This design was run with modified .lib files in place of the original ASAP7 PDK's. Gate delays, capacitances and power were changed (see the excerpt below), so these are not the results of the original ASAP7. The PDK's .lef, .gds and wire RC files are unchanged.

**config.mk**
```make
export PLATFORM = asap7
export DESIGN_NAME = csr_write_unit_flat
export DESIGN_NICKNAME = d
export VERILOG_FILES = /design/src/rtl/csr_write_unit_if.sv /design/src/rtl/csr_write_unit.sv /design/src/flat_wrapper.sv
export SDC_FILE = /design/constraint.sdc
export NUM_CORES = 1
export LEC_CHECK = 0
export ABC_AREA = 0
export BUFFER_PORTS_ARGS = -buffer_cell BUFx4_ASAP7_75t_R
export CORE_ASPECT_RATIO = 1.4
export CORE_UTILIZATION = 40
export CORNER = WC
export CTS_BUF_LIST = BUFx8_ASAP7_75t_R
export CTS_CLUSTER_SIZE = 40
export DETAILED_ROUTE_END_ITERATION = 8
export GPL_TIMING_DRIVEN = 0
export PLACE_DENSITY = 0.71
export SLEW_MARGIN = 25
export SYNTH_ARGS = -nofsm -noshare
export SYNTH_HDL_FRONTEND = slang
export SYNTH_SLANG_ARGS = --single-unit
export WC_NLDM_LIB_FILES = /design/modified/asap7sc7p5t_AO_RVT_SS_nldm_211120.lib /design/modified/asap7sc7p5t_INVBUF_RVT_SS_nldm_220122.lib /design/modified/asap7sc7p5t_OA_RVT_SS_nldm_211120.lib /design/modified/asap7sc7p5t_SIMPLE_RVT_SS_nldm_211120.lib /design/modified/asap7sc7p5t_SEQ_RVT_SS_nldm_220123.lib
```
**constraint.sdc**
```tcl
# times in ps, capacitances in fF
create_clock -name i_clk -period 975 [get_ports i_clk]
set_input_delay 146.25 -clock i_clk [delete_from_list [all_inputs] [get_ports i_clk]]
set_output_delay 146.25 -clock i_clk [all_outputs]
set_load 3 [all_outputs]
```
**src/rtl/csr_write_unit_if.sv**
```systemverilog
// CSR access bus between the pipeline and the machine-mode CSR write unit.
// The pipeline drives the access/trap/interrupt inputs; the unit returns read data and the CSR state.
`timescale 1ns/1ps
interface csr_write_unit_if #(parameter int XLEN = 32);
    logic            i_csr_en;
    logic [2:0]      i_csr_op;
    logic [11:0]     i_csr_addr;
    logic [4:0]      i_rs1_addr;
    logic [XLEN-1:0] i_rs1_data;
    logic            i_trap;
    logic [XLEN-1:0] i_trap_cause;
    logic [XLEN-1:0] i_trap_pc;
    logic            i_mret;
    logic            i_mextern_intr;
    logic            i_mtimer_intr;
    logic            i_msoftware_intr;
    logic [XLEN-1:0] o_csr_rdata;
    logic            o_illegal;
    logic            o_mintr_en;
    logic            o_mpie;
    logic [1:0]      o_mpp;
    logic            o_mextern_intr_en;
    logic            o_mtimer_intr_en;
    logic            o_msoftware_intr_en;
    logic [XLEN-1:0] o_mscratch;
    logic [XLEN-1:0] o_mepc;
    logic [XLEN-1:0] o_mcause;
    logic [63:0]     o_mcycle;

    modport master (
        output i_csr_en, i_csr_op, i_csr_addr, i_rs1_addr, i_rs1_data,
               i_trap, i_trap_cause, i_trap_pc, i_mret,
               i_mextern_intr, i_mtimer_intr, i_msoftware_intr,
        input  o_csr_rdata, o_illegal, o_mintr_en, o_mpie, o_mpp,
               o_mextern_intr_en, o_mtimer_intr_en, o_msoftware_intr_en,
               o_mscratch, o_mepc, o_mcause, o_mcycle
    );

    modport slave (
        input  i_csr_en, i_csr_op, i_csr_addr, i_rs1_addr, i_rs1_data,
               i_trap, i_trap_cause, i_trap_pc, i_mret,
               i_mextern_intr, i_mtimer_intr, i_msoftware_intr,
        output o_csr_rdata, o_illegal, o_mintr_en, o_mpie, o_mpp,
               o_mextern_intr_en, o_mtimer_intr_en, o_msoftware_intr_en,
               o_mscratch, o_mepc, o_mcause, o_mcycle
    );
endinterface

```
**src/rtl/csr_write_unit.sv**
```systemverilog
// Machine-mode CSR file: read-modify-write access, trap/mret side effects on mstatus/mepc/mcause,
// and a free-running 64-bit mcycle counter. Reads are combinational, writes land on the next edge.
`timescale 1ns/1ps
module csr_write_unit #(
    parameter logic [31:0] HART_ID   = 32'h0,
    parameter logic [31:0] MTVEC_VAL = 32'h0000_0100
) (
    input logic             i_clk,
    input logic             i_rst_n,
    csr_write_unit_if.slave csr
);
    localparam int XLEN = 32;

    logic            mie_q, mpie_q;
    logic            meie_q, mtie_q, msie_q;
    logic [XLEN-1:0] mscratch_q, mepc_q, mcause_q;
    logic [63:0]     mcycle_q;

    logic            known;
    logic [XLEN-1:0] old_val, src, wdata;
    logic            wr_suppress, illegal, wr_en;

    always_comb begin
        old_val = '0;
        known   = 1'b1;
        case (csr.i_csr_addr)
            12'h300: old_val = {19'b0, 2'b11, 3'b0, mpie_q, 3'b0, mie_q, 3'b0};
            12'h301: old_val = 32'h4000_0100;
            12'h304: old_val = {20'b0, meie_q, 3'b0, mtie_q, 3'b0, msie_q, 3'b0};
            12'h305: old_val = MTVEC_VAL;
            12'h340: old_val = mscratch_q;
            12'h341: old_val = mepc_q;
            12'h342: old_val = mcause_q;
            12'h344: old_val = {20'b0, csr.i_mextern_intr, 3'b0, csr.i_mtimer_intr,
                                3'b0, csr.i_msoftware_intr, 3'b0};
            12'hB00: old_val = mcycle_q[31:0];
            12'hB80: old_val = mcycle_q[63:32];
            12'hF11, 12'hF12, 12'hF13: old_val = '0;
            12'hF14: old_val = HART_ID;
            default: known = 1'b0;
        endcase
    end

    // Set/clear with a zero source (x0 or zimm 0) is a pure read, which is what
    // makes it legal against the read-only 0xCxx/0xFxx space.
    always_comb begin
        src         = csr.i_csr_op[2] ? {{(XLEN-5){1'b0}}, csr.i_rs1_addr} : csr.i_rs1_data;
        wr_suppress = (csr.i_csr_op[1:0] != 2'b01) && (csr.i_rs1_addr == 5'd0);
        illegal     = csr.i_csr_en && (!known || (csr.i_csr_op[1:0] == 2'b00) ||
                      ((csr.i_csr_addr[11:10] == 2'b11) && !wr_suppress));
        wr_en       = csr.i_csr_en && !illegal && !wr_suppress;
        case (csr.i_csr_op[1:0])
            2'b10:   wdata = old_val | src;
            2'b11:   wdata = old_val & ~src;
            default: wdata = src;
        endcase
    end

    // Trap beats mret beats a CSR write, but only on the fields the winner touches.
    always_ff @(posedge i_clk or negedge i_rst_n) begin
        if (!i_rst_n) begin
            mie_q  <= 1'b0;
            mpie_q <= 1'b0;
        end else if (csr.i_trap) begin
            mpie_q <= mie_q;
            mie_q  <= 1'b0;
        end else if (csr.i_mret) begin
            mie_q  <= mpie_q;
            mpie_q <= 1'b1;
        end else if (wr_en && (csr.i_csr_addr == 12'h300)) begin
            mie_q  <= wdata[3];
            mpie_q <= wdata[7];
        end
    end

    always_ff @(posedge i_clk or negedge i_rst_n) begin
        if (!i_rst_n) begin
            mepc_q   <= '0;
            mcause_q <= '0;
        end else if (csr.i_trap) begin
            mepc_q   <= {csr.i_trap_pc[XLEN-1:2], 2'b00};
            mcause_q <= csr.i_trap_cause;
        end else if (wr_en && (csr.i_csr_addr == 12'h341)) begin
            mepc_q   <= {wdata[XLEN-1:2], 2'b00};
        end else if (wr_en && (csr.i_csr_addr == 12'h342)) begin
            mcause_q <= wdata;
        end
    end

    always_ff @(posedge i_clk or negedge i_rst_n) begin
        if (!i_rst_n) begin
            meie_q     <= 1'b0;
            mtie_q     <= 1'b0;
            msie_q     <= 1'b0;
            mscratch_q <= '0;
        end else if (wr_en && (csr.i_csr_addr == 12'h304)) begin
            meie_q <= wdata[11];
            mtie_q <= wdata[7];
            msie_q <= wdata[3];
        end else if (wr_en && (csr.i_csr_addr == 12'h340)) begin
            mscratch_q <= wdata;
        end
    end

    always_ff @(posedge i_clk or negedge i_rst_n) begin
        if (!i_rst_n)
            mcycle_q <= '0;
        else if (wr_en && (csr.i_csr_addr == 12'hB00))
            mcycle_q <= {mcycle_q[63:32], wdata};
        else if (wr_en && (csr.i_csr_addr == 12'hB80))
            mcycle_q <= {wdata, mcycle_q[31:0]};
        else
            mcycle_q <= mcycle_q + 64'd1;
    end

    assign csr.o_csr_rdata         = old_val;
    assign csr.o_illegal           = illegal;
    assign csr.o_mintr_en          = mie_q;
    assign csr.o_mpie              = mpie_q;
    assign csr.o_mpp               = 2'b11;
    assign csr.o_mextern_intr_en   = meie_q;
    assign csr.o_mtimer_intr_en    = mtie_q;
    assign csr.o_msoftware_intr_en = msie_q;
    assign csr.o_mscratch          = mscratch_q;
    assign csr.o_mepc              = mepc_q;
    assign csr.o_mcause            = mcause_q;
    assign csr.o_mcycle            = mcycle_q;
endmodule
```
**src/flat_wrapper.sv**
```systemverilog
// flat-port wrapper written by rule: the top's interface ports become plain ports
module csr_write_unit_flat 
#(
    parameter logic [31:0] HART_ID   = 32'h0,
    parameter logic [31:0] MTVEC_VAL = 32'h0000_0100
)
  (i_clk, i_rst_n, csr_i_csr_en, csr_i_csr_op, csr_i_csr_addr, csr_i_rs1_addr, csr_i_rs1_data, csr_i_trap, csr_i_trap_cause, csr_i_trap_pc, csr_i_mret, csr_i_mextern_intr, csr_i_mtimer_intr, csr_i_msoftware_intr, csr_o_csr_rdata, csr_o_illegal, csr_o_mintr_en, csr_o_mpie, csr_o_mpp, csr_o_mextern_intr_en, csr_o_mtimer_intr_en, csr_o_msoftware_intr_en, csr_o_mscratch, csr_o_mepc, csr_o_mcause, csr_o_mcycle);
  csr_write_unit_if csr_i ();
  input logic i_clk;
  input logic i_rst_n;
  input wire logic [$bits(csr_i.i_csr_en)-1:0] csr_i_csr_en;
  input wire logic [$bits(csr_i.i_csr_op)-1:0] csr_i_csr_op;
  input wire logic [$bits(csr_i.i_csr_addr)-1:0] csr_i_csr_addr;
  input wire logic [$bits(csr_i.i_rs1_addr)-1:0] csr_i_rs1_addr;
  input wire logic [$bits(csr_i.i_rs1_data)-1:0] csr_i_rs1_data;
  input wire logic [$bits(csr_i.i_trap)-1:0] csr_i_trap;
  input wire logic [$bits(csr_i.i_trap_cause)-1:0] csr_i_trap_cause;
  input wire logic [$bits(csr_i.i_trap_pc)-1:0] csr_i_trap_pc;
  input wire logic [$bits(csr_i.i_mret)-1:0] csr_i_mret;
  input wire logic [$bits(csr_i.i_mextern_intr)-1:0] csr_i_mextern_intr;
  input wire logic [$bits(csr_i.i_mtimer_intr)-1:0] csr_i_mtimer_intr;
  input wire logic [$bits(csr_i.i_msoftware_intr)-1:0] csr_i_msoftware_intr;
  output wire logic [$bits(csr_i.o_csr_rdata)-1:0] csr_o_csr_rdata;
  output wire logic [$bits(csr_i.o_illegal)-1:0] csr_o_illegal;
  output wire logic [$bits(csr_i.o_mintr_en)-1:0] csr_o_mintr_en;
  output wire logic [$bits(csr_i.o_mpie)-1:0] csr_o_mpie;
  output wire logic [$bits(csr_i.o_mpp)-1:0] csr_o_mpp;
  output wire logic [$bits(csr_i.o_mextern_intr_en)-1:0] csr_o_mextern_intr_en;
  output wire logic [$bits(csr_i.o_mtimer_intr_en)-1:0] csr_o_mtimer_intr_en;
  output wire logic [$bits(csr_i.o_msoftware_intr_en)-1:0] csr_o_msoftware_intr_en;
  output wire logic [$bits(csr_i.o_mscratch)-1:0] csr_o_mscratch;
  output wire logic [$bits(csr_i.o_mepc)-1:0] csr_o_mepc;
  output wire logic [$bits(csr_i.o_mcause)-1:0] csr_o_mcause;
  output wire logic [$bits(csr_i.o_mcycle)-1:0] csr_o_mcycle;
  assign csr_i.i_csr_en = csr_i_csr_en;
  assign csr_i.i_csr_op = csr_i_csr_op;
  assign csr_i.i_csr_addr = csr_i_csr_addr;
  assign csr_i.i_rs1_addr = csr_i_rs1_addr;
  assign csr_i.i_rs1_data = csr_i_rs1_data;
  assign csr_i.i_trap = csr_i_trap;
  assign csr_i.i_trap_cause = csr_i_trap_cause;
  assign csr_i.i_trap_pc = csr_i_trap_pc;
  assign csr_i.i_mret = csr_i_mret;
  assign csr_i.i_mextern_intr = csr_i_mextern_intr;
  assign csr_i.i_mtimer_intr = csr_i_mtimer_intr;
  assign csr_i.i_msoftware_intr = csr_i_msoftware_intr;
  assign csr_o_csr_rdata = csr_i.o_csr_rdata;
  assign csr_o_illegal = csr_i.o_illegal;
  assign csr_o_mintr_en = csr_i.o_mintr_en;
  assign csr_o_mpie = csr_i.o_mpie;
  assign csr_o_mpp = csr_i.o_mpp;
  assign csr_o_mextern_intr_en = csr_i.o_mextern_intr_en;
  assign csr_o_mtimer_intr_en = csr_i.o_mtimer_intr_en;
  assign csr_o_msoftware_intr_en = csr_i.o_msoftware_intr_en;
  assign csr_o_mscratch = csr_i.o_mscratch;
  assign csr_o_mepc = csr_i.o_mepc;
  assign csr_o_mcause = csr_i.o_mcause;
  assign csr_o_mcycle = csr_i.o_mcycle;
  csr_write_unit #(.HART_ID(HART_ID), .MTVEC_VAL(MTVEC_VAL)) u_core (.i_clk(i_clk), .i_rst_n(i_rst_n), .csr(csr_i));
endmodule
```
**asap7_excerpts/config.mk**
```make
# From asap7/config.mk (excerpt)
# The design's config.mk overrides what is set with ?=.
export DONT_USE_CELLS          = *x1p*_ASAP7* *xp*_ASAP7*
export DONT_USE_CELLS          += SDF* ICG*
export IO_PLACER_H             ?= M4
export IO_PLACER_V             ?= M5
export MIN_ROUTING_LAYER       ?= M2
export MIN_CLK_ROUTING_LAYER   ?= M4
export MAX_ROUTING_LAYER       ?= M7
```
**asap7_excerpts/tech.lef**
```lef
# From asap7/lef/asap7_tech_1x_201209.lef (excerpt)
LAYER M1
  TYPE ROUTING ;
  DIRECTION VERTICAL ;
  PITCH 0.036 ;
  WIDTH 0.018 ;
END M1
LAYER M2
  TYPE ROUTING ;
  DIRECTION HORIZONTAL ;
  WIDTH 0.018 ;
  PITCH 0.045 0.036 ;
END M2
LAYER M3
  TYPE ROUTING ;
  DIRECTION VERTICAL ;
  PITCH 0.036 ;
  WIDTH 0.018 ;
END M3
LAYER M4
  TYPE ROUTING ;
  DIRECTION HORIZONTAL ;
  PITCH 0.048 ;
  WIDTH 0.024 ;
END M4
LAYER M5
  TYPE ROUTING ;
  DIRECTION VERTICAL ;
  PITCH 0.048 ;
  WIDTH 0.024 ;
END M5
LAYER M6
  TYPE ROUTING ;
  DIRECTION HORIZONTAL ;
  PITCH 0.064 ;
  WIDTH 0.032 ;
END M6
LAYER M7
  TYPE ROUTING ;
  DIRECTION VERTICAL ;
  PITCH 0.064 ;
  WIDTH 0.032 ;
  TYPE ROUTING ;
  DIRECTION VERTICAL ;
END M7
# From asap7/lef/asap7sc7p5t_28_R_1x_220121a.lef (excerpt)
SITE asap7sc7p5t
  CLASS CORE ;
  SIZE 0.054 BY 0.270 ;
END asap7sc7p5t
```
**asap7_excerpts/setRC.tcl**
```tcl
# From asap7/setRC.tcl (excerpt)
# kohm/um and fF/um, for estimates until the routed wires are extracted.
set_layer_rc -layer M2 -resistance 4.62311E-02 -capacitance 1.84542E-01
set_layer_rc -layer M3 -resistance 3.63251E-02 -capacitance 1.53955E-01
set_layer_rc -layer M4 -resistance 2.03083E-02 -capacitance 1.89434E-01
set_layer_rc -layer M5 -resistance 1.93005E-02 -capacitance 1.71593E-01
set_layer_rc -layer M6 -resistance 1.18619E-02 -capacitance 1.76146E-01
set_layer_rc -layer M7 -resistance 1.25311E-02 -capacitance 1.47030E-01
set_wire_rc -signal -resistance 3.23151E-02 -capacitance 1.73323E-01
set_wire_rc -clock -resistance 5.13971E-02 -capacitance 1.44549E-01
```
**asap7_excerpts/modified/cells.lib**
```liberty
/* modified .lib (not the original values) */
/* Excerpt of the modified library that the flow read. It holds, for a selection of cell families,
   the type with the most total area after synthesis of run 1. It also covers part of the worst
   setup path after layout of run 1. Delay tables are given for some arcs of that path, cut to the
   rows and columns near its slews and loads. Where several tables fit an arc's edges, the slowest
   sets its delay; tables that set no delay on this path are left out. The other tables are samples,
   cut to their first index points. All files have the units and conditions of the first. Everything
   else is left out. */
/* /design/modified/asap7sc7p5t_AO_RVT_SS_nldm_211120.lib (modified) */
library (asap7sc7p5t_AO_RVT_SS_nldm_211120) {
  delay_model : table_lookup;
  capacitive_load_unit (1,ff);
  leakage_power_unit : "1pW";
  time_unit : "1ps";
  voltage_unit : "1V";
  input_threshold_pct_fall : 50;
  input_threshold_pct_rise : 50;
  nom_voltage : 0.63;
  output_threshold_pct_fall : 50;
  output_threshold_pct_rise : 50;
  slew_lower_threshold_pct_fall : 10;
  slew_lower_threshold_pct_rise : 10;
  slew_upper_threshold_pct_fall : 90;
  slew_upper_threshold_pct_rise : 90;
  lu_table_template (delay_template_7x7_x1) {
    variable_1 : input_net_transition;
    variable_2 : total_output_net_capacitance;
  }
  power_lut_template (power_template_7x7_x1) {
    variable_1 : input_transition_time;
    variable_2 : total_output_net_capacitance;
  }
  cell (AO21x1_ASAP7_75t_R) {
    area : 0.08748;
    leakage_power () {
      value : 1467.92;
    }
    pin (Y) {
      direction : output;
      function : "(A1 * A2) + (B)";
      internal_power () {
        related_pin : "B";
        when : "(!A1 * !A2)";
        rise_power (power_template_7x7_x1) {
          index_1 ("5, 10");
          index_2 ("0.72, 1.44, 2.88");
          values ( \
            "0.0660539, 0.0682208, 0.0698768", \
            "0.0641406, 0.0663913, 0.0682038" \
          );
        }
      }
    }
    pin (A1) {
      direction : input;
      capacitance : 0.493926;
    }
    pin (A2) {
      direction : input;
      capacitance : 0.507122;
    }
    pin (B) {
      direction : input;
      capacitance : 0.507975;
    }
  }
  cell (AOI221x1_ASAP7_75t_R) {
    area : 0.20412;
    pin (Y) {
      direction : output;
      function : "(!A1 * !B1 * !C) + (!A1 * !B2 * !C) + (!A2 * !B1 * !C) + (!A2 * !B2 * !C)";
      timing () {
        related_pin : "C";
        timing_sense : negative_unate;
        timing_type : combinational;
        when : "(A1 * !A2 * B1 * !B2)";
        cell_fall (delay_template_7x7_x1) {
          index_1 ("40, 80");
          index_2 ("0.72, 1.44, 2.88");
          values ( \
            "16.9762, 21.0707, 28.2464", \
            "23.309, 29.0052, 37.9678" \
          );
        }
      }
    }
    pin (A1) {
      direction : input;
      capacitance : 0.788048;
    }
    pin (A2) {
      direction : input;
      capacitance : 0.744699;
    }
    pin (B1) {
      direction : input;
      capacitance : 0.789249;
    }
    pin (B2) {
      direction : input;
      capacitance : 0.750944;
    }
    pin (C) {
      direction : input;
      capacitance : 0.783956;
    }
  }
}
/* /design/modified/asap7sc7p5t_INVBUF_RVT_SS_nldm_220122.lib (modified) */
library (asap7sc7p5t_INVBUF_RVT_SS_nldm_211120) {
  lu_table_template (delay_template_7x7_x1) {
    variable_1 : input_net_transition;
    variable_2 : total_output_net_capacitance;
  }
  power_lut_template (power_template_7x7_x1) {
    variable_1 : input_transition_time;
    variable_2 : total_output_net_capacitance;
  }
  cell (BUFx2_ASAP7_75t_R) {
    area : 0.0729;
    leakage_power () {
      value : 1320.13;
    }
    pin (Y) {
      direction : output;
      function : "A";
    }
    pin (A) {
      direction : input;
      capacitance : 0.481175;
    }
  }
  cell (BUFx3_ASAP7_75t_R) {
    area : 0.08748;
    pin (Y) {
      direction : output;
      function : "A";
      timing () {
        related_pin : "A";
        timing_sense : positive_unate;
        timing_type : combinational;
        cell_fall (delay_template_7x7_x1) {
          index_1 ("5, 10, 20, 40, 80");
          index_2 ("5.76, 11.52, 23.04");
          values ( \
            "21.665, 28.0457, 40.1676", \
            "22.6936, 29.0888, 41.2104", \
            "25.0435, 31.4439, 43.575", \
            "29.4904, 35.8882, 47.9329", \
            "36.6365, 43.1772, 55.2923" \
          );
        }
      }
    }
    pin (A) {
      direction : input;
      capacitance : 0.558322;
    }
  }
  cell (INVx1_ASAP7_75t_R) {
    area : 0.04374;
    leakage_power () {
      value : 509.154;
    }
    pin (Y) {
      direction : output;
      function : "!A";
      timing () {
        related_pin : "A";
        timing_sense : negative_unate;
        timing_type : combinational;
        cell_rise (delay_template_7x7_x1) {
          index_1 ("10, 20, 40");
          index_2 ("0.72, 1.44");
          values ( \
            "8.66207, 12.1546", \
            "11.2554, 14.8213", \
            "14.9241, 19.8514" \
          );
        }
      }
      internal_power () {
        related_pin : "A";
        rise_power (power_template_7x7_x1) {
          index_1 ("5, 10");
          index_2 ("0.72, 1.44");
          values ( \
            "0.0584858, 0.0593887", \
            "0.0568139, 0.0581009" \
          );
        }
      }
    }
    pin (A) {
      direction : input;
      capacitance : 0.601917;
    }
  }
}
/* /design/modified/asap7sc7p5t_OA_RVT_SS_nldm_211120.lib (modified) */
library (asap7sc7p5t_OA_RVT_SS_nldm_211120) {
  lu_table_template (delay_template_7x7_x1) {
    variable_1 : input_net_transition;
    variable_2 : total_output_net_capacitance;
  }
  cell (OA21x2_ASAP7_75t_R) {
    area : 0.10206;
    leakage_power () {
      value : 1172.97;
    }
    pin (Y) {
      direction : output;
      function : "(A1 * B) + (A2 * B)";
    }
    pin (A1) {
      direction : input;
      capacitance : 0.682297;
    }
    pin (A2) {
      direction : input;
      capacitance : 0.722089;
    }
    pin (B) {
      direction : input;
      capacitance : 0.707039;
    }
  }
  cell (OAI22x1_ASAP7_75t_R) {
    area : 0.1458;
    pin (Y) {
      direction : output;
      function : "(!A1 * !A2) + (!B1 * !B2)";
      timing () {
        related_pin : "A2";
        timing_sense : negative_unate;
        timing_type : combinational;
        when : "(!A1 * B1 * !B2)";
        cell_rise (delay_template_7x7_x1) {
          index_1 ("40, 80");
          index_2 ("0.72, 1.44");
          values ( \
            "22.4852, 27.7161", \
            "28.7041, 35.5552" \
          );
        }
      }
    }
    pin (A1) {
      direction : input;
      capacitance : 1.31188;
    }
    pin (A2) {
      direction : input;
      capacitance : 1.49597;
    }
    pin (B1) {
      direction : input;
      capacitance : 1.19723;
    }
    pin (B2) {
      direction : input;
      capacitance : 1.38117;
    }
  }
}
/* /design/modified/asap7sc7p5t_SIMPLE_RVT_SS_nldm_211120.lib (modified) */
library (asap7sc7p5t_SIMPLE_RVT_SS_nldm_211120) {
  lu_table_template (delay_template_7x7_x1) {
    variable_1 : input_net_transition;
    variable_2 : total_output_net_capacitance;
  }
  cell (AND2x2_ASAP7_75t_R) {
    area : 0.08748;
    leakage_power () {
      value : 1671.26;
    }
    pin (Y) {
      direction : output;
      function : "(A * B)";
      timing () {
        related_pin : "A";
        timing_sense : positive_unate;
        timing_type : combinational;
        cell_rise (delay_template_7x7_x1) {
          index_1 ("5, 10, 20");
          index_2 ("1.44, 2.88, 5.76");
          values ( \
            "20.3988, 24.4889, 31.693", \
            "21.4267, 25.5149, 32.7239", \
            "23.3151, 27.3905, 34.5974" \
          );
        }
      }
    }
    pin (A) {
      direction : input;
      capacitance : 0.58622;
    }
    pin (B) {
      direction : input;
      capacitance : 0.642408;
    }
  }
  cell (NAND2x1_ASAP7_75t_R) {
    area : 0.08748;
    leakage_power () {
      value : 540.547;
    }
    pin (Y) {
      direction : output;
      function : "(!A) + (!B)";
      timing () {
        related_pin : "A";
        timing_sense : negative_unate;
        timing_type : combinational;
        cell_rise (delay_template_7x7_x1) {
          index_1 ("5, 10");
          index_2 ("0.72, 1.44");
          values ( \
            "12.9827, 17.0994", \
            "14.4088, 18.5608" \
          );
        }
      }
    }
    pin (A) {
      direction : input;
      capacitance : 0.906401;
    }
    pin (B) {
      direction : input;
      capacitance : 0.905955;
    }
  }
  cell (NOR2x1_ASAP7_75t_R) {
    area : 0.08748;
    leakage_power () {
      value : 797.993;
    }
    pin (Y) {
      direction : output;
      function : "(!A * !B)";
      timing () {
        related_pin : "A";
        timing_sense : negative_unate;
        timing_type : combinational;
        cell_rise (delay_template_7x7_x1) {
          index_1 ("5, 10");
          index_2 ("0.72, 1.44, 2.88");
          values ( \
            "9.06405, 12.0866, 18.0658", \
            "10.1249, 13.1699, 19.1736" \
          );
        }
      }
    }
    pin (A) {
      direction : input;
      capacitance : 1.14705;
    }
    pin (B) {
      direction : input;
      capacitance : 1.1659;
    }
  }
  cell (OR3x1_ASAP7_75t_R) {
    area : 0.08748;
    leakage_power () {
      value : 564.818;
    }
    pin (Y) {
      direction : output;
      function : "(A) + (B) + (C)";
    }
    pin (A) {
      direction : input;
      capacitance : 0.768851;
    }
    pin (B) {
      direction : input;
      capacitance : 0.715264;
    }
    pin (C) {
      direction : input;
      capacitance : 0.715994;
    }
  }
  cell (OR4x1_ASAP7_75t_R) {
    area : 0.10206;
    pin (Y) {
      direction : output;
      function : "(A) + (B) + (C) + (D)";
      timing () {
        related_pin : "D";
        timing_sense : positive_unate;
        timing_type : combinational;
        cell_fall (delay_template_7x7_x1) {
          index_1 ("10, 20, 40");
          index_2 ("0.72, 1.44");
          values ( \
            "38.7998, 43.0273", \
            "40.0023, 44.2353", \
            "42.1375, 46.3755" \
          );
        }
      }
    }
    pin (A) {
      direction : input;
      capacitance : 0.775583;
    }
    pin (B) {
      direction : input;
      capacitance : 0.713832;
    }
    pin (C) {
      direction : input;
      capacitance : 0.708194;
    }
    pin (D) {
      direction : input;
      capacitance : 0.734924;
    }
  }
  cell (TIEHIx1_ASAP7_75t_R) {
    area : 0.04374;
    leakage_power () {
      value : 0.56426;
    }
    pin (H) {
      direction : output;
      function : "1";
    }
  }
  cell (XNOR2x2_ASAP7_75t_R) {
    area : 0.16038;
    leakage_power () {
      value : 1836.78;
    }
    pin (Y) {
      direction : output;
      function : "(A * B) + (!A * !B)";
      timing () {
        related_pin : "A";
        timing_sense : positive_unate;
        timing_type : combinational;
        when : "B";
        cell_rise (delay_template_7x7_x1) {
          index_1 ("5, 10");
          index_2 ("1.44, 2.88, 5.76");
          values ( \
            "35.1262, 41.6088, 52.8095", \
            "36.584, 43.0688, 54.2707" \
          );
        }
      }
    }
    pin (A) {
      direction : input;
      capacitance : 1.18187;
    }
    pin (B) {
      direction : input;
      capacitance : 1.12502;
    }
  }
}
/* /design/modified/asap7sc7p5t_SEQ_RVT_SS_nldm_220123.lib (modified) */
library (asap7sc7p5t_SEQ_RVT_SS_nldm_220123) {
  lu_table_template (delay_template_7x7) {
    variable_1 : input_net_transition;
    variable_2 : total_output_net_capacitance;
  }
  power_lut_template (passive_power_template_7x1) {
    variable_1 : input_transition_time;
  }
  cell (DFFASRHQNx1_ASAP7_75t_R) {
    area : 0.37908;
    leakage_power () {
      value : 2122.33;
    }
    pin (QN) {
      direction : output;
      function : "IQN";
      timing () {
        related_pin : "CLK";
        timing_sense : non_unate;
        timing_type : rising_edge;
        cell_rise (delay_template_7x7) {
          index_1 ("5, 10");
          index_2 ("0.72, 1.44");
          values ( \
            "74.657, 82.7065", \
            "76.4806, 84.5446" \
          );
        }
      }
    }
    pin (CLK) {
      direction : input;
      capacitance : 0.542477;
      internal_power () {
        when : "(!D * !RESETN * !SETN * !QN)";
        rise_power (passive_power_template_7x1) {
          index_1 ("5, 10");
          values ( \
            "0.167692, 0.16645" \
          );
        }
      }
    }
    pin (D) {
      direction : input;
      capacitance : 0.659764;
    }
    pin (RESETN) {
      direction : input;
      capacitance : 0.880031;
    }
    pin (SETN) {
      direction : input;
      capacitance : 1.28301;
    }
    ff (IQN,IQNN) {
      clear : "!SETN";
      clocked_on : "CLK";
      next_state : "!D";
      preset : "!RESETN";
    }
  }
}
```
Results with the modified .lib:
---- Yosys cells after proc, flatten, opt, wreduce, memory -nomap -nowiden ----
Index checks and enable logic that the tools add are counted.
W data, S select, Z words.
word-level totals
  bits of input ports ..................... 124
  logic and storage cells ................. 77
  output and inout bits ................... 200
  register bits ........................... 165
cells by class
  bitwise gates (word level) .............. 4
  reduce and logical (&&, ||, !) cells .... 25
  $add $sub $neg .......................... 1
  mux-type cells .......................... 17
  equal/unequal tests ..................... 20
operator list
  kind                     number
  $pmux W32 S10            1
  $mux W32                 7
  $eq A12 B10 Y1 const B   8
  $eq A12 B12 Y1 const B   6
  $add A64 B1 Y64 const B  1
  $mux W64                 1
  $pmux W32 S2             1
  $and A32 B32 Y32         1
  $not A32 Y32             1
  $or A32 B32 Y32          1
  $reduce_or A14 Y1        1
  $logic_and A1 B1 Y1      12
  $mux W1                  7
  $eq A2 B2 Y1 const B     3
  $logic_not A5 Y1         1
  $ne A2 B1 Y1 const B     2
  $reduce_and A2 Y1        2
  $reduce_bool A2 Y1       2
  $logic_not A1 Y1         3
  $reduce_bool A3 Y1       1
  $logic_not A2 Y1         1
  $logic_or A1 B1 Y1       2
  $ne A2 B2 Y1 const B     1
  $not A1 Y1               1

---- Depth between registers and ports, before layout ----
Gate-level depths: netlist of run 1.
  depth after elaboration ................. 14
  gate-level depth with buffers ........... 11
  gate-level depth less buffers ........... 7

---- Worst setup path before layout of run 1 ----
No wires, ideal clock.
  path kind ............................... input to output
  start point ............................. input csr_i_csr_addr[1]
  end point ............................... output csr_o_csr_rdata[8]
  data arrival time ....................... 474.3 ps
  stages on the path ...................... 11
  buffers on the path ..................... 4
  required time ........................... 828.8 ps
  path slack .............................. 354.4 ps
  cell sequence ........................... BUFx3 > OR4x1 > BUFx6f > OR3x1 > BUFx3 > BUFx2 > OR3x1 > OAI22x1 > AOI221x1 > OA211x2 > INVx1
between the ends
  longest elaborated chain between the ends .. 2
  elaborated cells on any way between the ends .. 11
  those cells by class .................... eq/ne (10); mux (1)
RTL lines
  element                                           line                  RTL
  start: declaration                                flat_wrapper.sv:13    input wire logic [$bits(csr_i.i_csr_addr)-1:0] csr_i_csr_addr;
  $eq A12 B12 Y1 or $eq A12 B10 Y1 (tied branches)  csr_write_unit.sv:26  case (csr.i_csr_addr)
  $pmux W32 S10 *                                   csr_write_unit.sv:26
  end: declaration                                  flat_wrapper.sv:23    output wire logic [$bits(csr_i.o_csr_rdata)-1:0] csr_o_csr_rdata;
Mark *: on every way between the ends. The rest lies on a longest branch, timed or not.

---- Worst setup path after layout of run 1 ----
Ends and elaborated chain as after synthesis.

---- Use of the excerpt's cells after synthesis of run 1 ----
cells by type
  cell type         number  area (µm²)
  DFFASRHQNx1       163     61.790
  AO21x1            189     16.534
  INVx1             240     10.498
  BUFx2             138     10.060
  OR3x1             107     9.360
  OR4x1             90      9.185
  OA21x2            82      8.369
  NAND2x1           55      4.811
  AND2x2            45      3.937
  NOR2x1            37      3.237
  OAI22x1           12      1.750
  AOI221x1          6       1.225
  BUFx3             9       0.787
  XNOR2x2           1       0.160
  TIEHIx1           1       0.044
  other types (27)  366     43.288
  all cells         1541    185.035

---- Slew, load and delay along the final worst setup path of run 1 ----
Loads are pin plus wire capacitance. Wire resistance can move a delay away from a plain table lookup.
start of the path
  path kind ............................... input to output
  input arrival ........................... 146.2 ps
arc by arc
  cell type  timing arc  edge in and out  input wire delay (ps)  input transition (ps)  output load (fF)  cell delay (ps)
  BUFx3      A -> Y      fall -> fall     0.1                    0.2                    8.76              23.3
  OR4x1      D -> Y      fall -> fall     0.7                    25.0                   1.10              42.7
  BUFx6f     A -> Y      fall -> fall     0.1                    17.6                   9.67              22.0
  OR3x1      C -> Y      fall -> fall     1.2                    16.5                   2.61              38.9
  BUFx3      A -> Y      fall -> fall     0.4                    25.9                   8.87              29.2
  BUFx2      A -> Y      fall -> fall     1.6                    25.5                   9.74              35.1
  OR3x1      C -> Y      fall -> fall     0.5                    39.1                   6.03              53.4
  OAI22x1    A2 -> Y     fall -> rise     2.1                    50.3                   0.96              25.9
  AOI221x1   C -> Y      rise -> fall     0.1                    44.7                   0.97              19.2
  OA211x2    B -> Y      fall -> fall     0.1                    27.3                   1.65              54.9
  INVx1      A -> Y      fall -> rise     0.3                    22.8                   0.58              11.0
  BUFx4      A -> Y      rise -> rise     0.0                    11.6                   3.13              23.2
at the end point
  data arrival time ....................... 532.5 ps
  required time ........................... 828.7 ps
  path slack .............................. 296.2 ps

Results with the modified .lib:
==> impl_results.md, run 1 <==
- Vias in the first global route: approximately 16000
- Period utilization: 0.696
- Initial Util: 0.406
- Clock buffers created by TritonCTS: 17
- CTS tree: built
- Critical path cell sequence: BUFx3 > OR4x1 > BUFx6f > OR3x1 > BUFx3 > BUFx2 > OR3x1 > OAI22x1 > AOI221x1 > OA211x2 > INVx1 > BUFx4
- Routed vias/inst: 8.58
- Final Hold Fails: 0
- Syn Area/Cell: ~0.12 um2
- Power Dens Cells: 1410 nW/um2
- Class of the worst hold path: input pin to async pin
- Final setup TNS: 0 ps
- Adder-cell share of the synthesized area: 0
- Status: finished clean
- Async set-or-reset flop fraction in the synthesized netlist: 1.00
- Die Y-Extent: 27.4 um
- Synthesized cell area: 185 um2
- YS warnings: 1
- Post-synthesis compound-gate area fraction: 0.295
- CTS resizes: 0
- Vias: 19145
- Max VDD drop: between 0.7 and 0.8 mV
- Unrepaired setup endpoints after global routing: false
- DP Area: 230 um2
- Share of layout cells above drive strength 1: 0.355
- CP max-delay cell: OA211x2
- Final setup vio count: 0
- ANT nets after route: 0
- Site row count: 93
- Largest net degree at the start of global routing: between 60 and 70
- Clock Skew: 8.26 ps
- Worst EP arrival: about 530 ps
- First-pass GRT wire length: 10700 um
- Worst setup SP type: input pin
- Crit Path Class: input pin to output pin
- Final wirelength: 7650 um
- Clock transition at path regs: between 15 and 20 ps
- R2R setup slack: 439 ps
- Hold Buf Count CTS: 0
- Drt initial violations: 608
- Total gr overflow: 0
- Fin area: 234 um2
- TritonRoute pass-1 iters: 4
- Sequential-to-total area share from yosys stat: 0.334
- Core outline area: 456 um2
- Cells after synthesis: 1541
- Area growth syn-to-layout: 26.7%
- Crit. End Element: output pin
- CP Data Required Time: 829 ps
- Post-synthesis register bit count: 163
- Reg-to-reg startpoint: u_core.csr.o_mcycle[4]
- Delay-heaviest family, CP: buffers and inverters
- Hold slack: approximately 76 ps
- Wire length on M2: 2210 um
- Leakage: 2000 nW
- # H-tree levels: 4
- Routed wl M3: about 3600 um
- Root Buffer: BUFx8
- Wire length per cell: 3.43 um
- # fillers: 2549
- Simple-gate share of the synthesized area: 0.252
- Placer congestion estimate: a little under 0.7
- Worst relative slew slack: 0.523
- Largest family of logic cells by synthesized area: compound AO/OA/AOI/OAI gates
- Unique masters post-synth: 42
- Clock Sinks: 163
- DIE AREA: 554 um2
- Max Cap Viol: 0
- Drc violations: 0
- R2R cell count: 9
- Critical Path Fanout Max: 10
- Post-synthesis xor/xnor area fraction: 0.000867
- Final Util: 0.515
- Post-CTS Setup Inserts: 0
- Die Wd: 20.2 um
- Period minus WS final: roughly 680 ps
- IO buf count: 305
- Inserted Diodes: 0
- Slew Viols, Final: 0
- Clock Latency Late Sink: roughly 64 ps
- CP max stage delay: 55 ps
- M4 wire length: 1370 um
- Worst path bufs/invs: 6
- Most used DFF post-synth: DFFASRHQNx1
- Tightest Pin Transition: 153 ps
- Fmax: 1.47 GHz
- Overall routing resource usage: 0.161
- Reg2reg end: u_core.csr.o_mcycle[58]
- I/O Pins: 324
- Detail Placement HPWL: 6310 um
- Nets: 2156
- Clock Path Buffers: 2
logic make-up (layout without fill, tap and decap cells):
kind of cell,count (synthesis),after routing
compound gates,494,494
xor+xnor,1,1
buf+inv,391,730
flops,163,163
other cells,2,167
simple gates,490,490
routing by layer:
layer | part of all wire | track usage | up-vias
M1 | - | - | 6277
M2 | 0.29 | 0.333 | 10011
M6 | 0.0021 | 0 | 4
M5 | 0.060 | 0.0561 | 24
M3 | 0.47 | 0.325 | 2419
M7 | 0.00039 | 0.000699 | -
M4 | 0.18 | 0.0770 | 410
through the flow:
step	std cells	setup slack, ps	total power (W)
after floorplan	1706	354	0.000174
after CTS	2231	304	0.000328
after global placement	2197	303	0.000213
final	2231	296	0.000331
after global routing	2231	292	0.000338
after detailed placement	2199	305	0.000215
report_power, final:
group,total [W],switching [W],leakage (nW),internal (W)
clock,0.000116,0.0000721,54.0,0.0000434
sequential,0.000112,0.00000957,213,0.000102
combinational,0.000103,0.0000626,1730,0.0000391
total,0.000331,0.000144,2000,0.000184
layout make-up:
type,count,area [um2],area share
clock buffer,17,2.97,0.0127
sequential,163,61.8,0.264
buffer,151,11.4,0.0484
multi-input combinational,985,101,0.432
clock inverter,15,1.72,0.00734
tie,167,7.30,0.0312
timing repair buffer,307,32.1,0.137
tap,186,5.42,0.0231
inverter,240,10.5,0.0448
flip-flops by register name, summed over array words and instances, names as in the netlist:
register / count
u_core.csr.o_mtimer_intr_en: 1
u_core.csr.o_mintr_en: 1
u_core.csr.o_mextern_intr_en: 1
u_core.csr.o_mepc: 30
u_core.csr.o_msoftware_intr_en: 1
u_core.csr.o_mpie: 1
u_core.csr.o_mcause: 32
u_core.csr.o_mscratch: 32
u_core.csr.o_mcycle: 64
cell usage in the layout, fill, tap and decap left out, types with 11 or more instances in the layout:
cell / count
BUFx4: 305
INVx1: 242
AO21x1: 189
TIEHIx1: 165
DFFASRHQNx1: 163
BUFx2: 138
OR3x1: 107
OR4x1: 90
OA21x2: 82
AOI21x1: 62
NAND2x1: 55
AND2x2: 45
OR2x2: 43
OA211x2: 38
NOR2x1: 37
AND3x1: 32
OR5x1: 26
AND5x1: 25
AND4x1: 20
OAI21x1: 19
BUFx8: 18
AO22x1: 15
AO32x1: 14
OAI22x1: 12
AO221x1: 11
cells in the mapped netlist, types with 25 or more instances:
cell type    instances  area share
OR5x1               26       0.016
AND3x1              32       0.015
OR4x1               90       0.050
INVx1              240       0.057
AOI21x1             62       0.039
BUFx2              138       0.054
OA21x2              82       0.045
OA211x2             38       0.024
AO21x1             189       0.089
NAND2x1             55       0.026
DFFASRHQNx1        163        0.33
OR3x1              107       0.051
NOR2x1              37       0.017
AND5x1              25       0.016
OR2x2               43       0.020
AND2x2              45       0.021
worst max-delay path by stage:
| stage | to | slack (ps) | start | cells past startpoint |
|---|---|---|---|---|
| final | csr_o_csr_rdata[8] | 296 | csr_i_csr_addr[1] | 12 |
| after global routing | csr_o_csr_rdata[8] | 292 | csr_i_csr_addr[2] | 12 |
| after CTS | csr_o_csr_rdata[8] | 304 | csr_i_csr_addr[2] | 12 |
| after detailed placement | csr_o_csr_rdata[8] | 305 | csr_i_csr_addr[1] | 12 |
| after global placement | csr_o_csr_rdata[8] | 303 | csr_i_csr_addr[2] | 12 |
| after floorplan | csr_o_csr_rdata[8] | 354 | csr_i_csr_addr[1] | 11 |
worst reg2reg max path, delay by kind of cell, from the launching register on:
family | cells | stage delay, ps
simple gates | 5 | 252
compound gates | 2 | 58
buf+inv | 2 | 65
flops | 1 | 130
Note: power is estimated with default switching activity, not from simulation.
==> run 2: changes to the inputs <==
--- a/config.mk
+++ b/config.mk
@@ -14,7 +14,7 @@
 export CTS_CLUSTER_SIZE = 40
 export DETAILED_ROUTE_END_ITERATION = 8
 export GPL_TIMING_DRIVEN = 0
-export PLACE_DENSITY = 0.71
+export PLACE_DENSITY = 0.73
 export SLEW_MARGIN = 25
 export SYNTH_ARGS = -nofsm -noshare
 export SYNTH_HDL_FRONTEND = slang
==> constraint.sdc (replaced) <==
# times in ps, capacitances in fF
create_clock -name i_clk -period 570 [get_ports i_clk]
set_input_delay 85.5 -clock i_clk [delete_from_list [all_inputs] [get_ports i_clk]]
set_output_delay 85.5 -clock i_clk [all_outputs]
set_load 3 [all_outputs]
Results with the modified .lib:
==> impl_results.md, run 2 (synthesis gave the netlist of run 1 again) <==
- Class of the worst hold path: input pin to async pin
- Max VDD drop: 1.26 mV
- Most frequent cells in the layout: 305 x BUFx4, 243 x INVx1, 189 x AO21x1
- Hold Buf Count CTS: 0
- Commonest non-fill, non-tap cell in the layout: BUFx4
- Core outline area: 456 um2
- # H-tree levels: 4
- Placer congestion estimate: 0.691
- IO buf count: around 310
- Largest net degree at the start of global routing: 70
- Detail Placement HPWL: 6280 um
- Power Total: 0.000564 W
- Drc violations: 0
- First-pass GRT wire length: 10600 um
- CTS resizes: 0
- CP max-delay cell: OA211x2
- CTS tree: built
- Initial Util: 0.406
- # fillers: 2513
- Nets: 2156
- Number of flip-flops in the largest register: 64
- Site row count: 93
- Final Hold Fails: 0
- Clock buffers created by TritonCTS: 17
- DIE AREA: 554 um2
- Drt initial violations: ~550
- Final setup vio count: 0
- Final wirelength: around 7600 um
- Slew Viols, Final: 0
- Period utilization: 0.983
- ANT nets after route: 0
- Reg-to-reg startpoint: u_core.csr.o_mcycle[4]
- Inserted Diodes: 0
- TritonRoute pass-1 iters: 6
- Worst relative slew slack: 0.572
- Worst Setup SP: csr_i_csr_addr[1]
- Worst setup SP type: input pin
- Power Dens Cells: ~2400 nW/um2
- Fmax: around 1.8 GHz
- Worst EP arrival: 475 ps
- Period minus WS final: 560 ps
- Total gr overflow: 0
- Routed vias/inst: 8.59
- Overall routing resource usage: 0.160
- Die Wd: 20.2 um
- Clock transition at path regs: 19 ps
- Critical path cell sequence: BUFx3 > OR4x1 > BUFx6f > OR3x1 > BUFx3 > BUFx2 > OR3x1 > OAI22x1 > AOI221x1 > OA211x2 > INVx1 > BUFx4
- CP Data Required Time: 485 ps
- Tightest Pin Transition: 137 ps
- Share of layout cells above drive strength 1: 0.354
- Post-CTS Setup Inserts: 0
- Wire length per cell: 3.43 um
- Max Cap Viol: 0
- Clock Path Buffers: 2
- Unrepaired setup endpoints after global routing: false
- Crit Path Class: input pin to output pin
- Crit. End Element: output pin
- Area growth syn-to-layout: 26.7%
- Vias in the first global route: 16552
- CP max stage delay: between 50 and 60 ps
- Critical Path Fanout Max: 10
- Vias: 19169
- Final Util: 0.515
- Clock Latency Late Sink: 62 ps
- Status: finished clean
- Leakage: 2000 nW
- Clock Sinks: 163
- I/O Pins: 324
- Die Y-Extent: 27.4 um
- Final setup TNS: 0 ps
- Clock Skew: approximately 7 ps
- Root Buffer: BUFx8
==> run 2: changes by cell type in the layout (fill, tap and decap cells not counted) <==
cell / previous run / this run
INVx1: 242 / 243
INVx5: 4 / 1
INVx3: 0 / 4
INVx6: 1 / 3
INVx4: 3 / 2
INVx2: 3 / 0
==> run 2: power breakdown <==
part           total, W  switching (W)  internal (W)
registers      0.000191      0.0000165      0.000174
logic          0.000176       0.000107     0.0000668
clock network  0.000198       0.000123     0.0000743
total          0.000564       0.000247      0.000316
==> run 2: per-stage QoR <==
stage | hold slack, ps | instance area [um2] | setup slack [ps] | cells
CTS | 21.9 | 234 | 16.4 | 2231
detailed placement | 85.7 | 230 | 17.4 | 2199
global route | 17.6 | 234 | 5.80 | 2231
global placement | 84.6 | 229 | 19.3 | 2197
floorplan | 57.5 | 192 | 70.9 | 1706
finish | 17.8 | 234 | 9.86 | 2231
==> run 2: routing by layer <==
layer  vias up  part of all wire  global-route usage  wire (um)
M7           -                 0                   0          0
M5          27             0.059              0.0578        453
M6           0            0.0042             0.00293         32
M4         436              0.18              0.0758       1400
M3        2495              0.47               0.326       3620
M1        6277                 -                   -          -
M2        9934              0.28               0.326       2140
==> run 2: path summary, 6_finish.rpt <==
path / end / slack (ps) / cells after the start
worst max-delay path: csr_o_csr_rdata[8] / 10 / 12
worst min-delay path: u_core.csr.o_mcycle[46] / 18 / 1
worst max register to register: u_core.csr.o_mcycle[58] / 37 / 9
worst min register to register: u_core.csr.o_mcycle[59] / 86 / 1
max in group asynchronous: u_core.csr.o_mcause[8] / 425 / 2
min in group i_clk: u_core.csr.o_mepc[22] / 40 / 2
==> run 2: worst max-delay path: cells and delay by family <==
kind	cells	cell delay, ps
buffers and inverters	6	145
and+or+nand+nor	3	134
AOI/OAI and AO/OA	3	102
==> run 2: final cells by class <==
type / count / area [um2] / share of cell area
Multi-Input combinational cell: 985 / 101 / 0.432
Sequential cell: 163 / 61.8 / 0.264
Timing Repair Buffer: 307 / 32.1 / 0.137
Buffer: 151 / 11.4 / 0.0484
Inverter: 240 / 10.5 / 0.0448
Tie cell: 167 / 7.30 / 0.0312
Tap cell: 186 / 5.42 / 0.0231
Clock buffer: 17 / 2.97 / 0.0127
Clock inverter: 15 / 1.72 / 0.00734
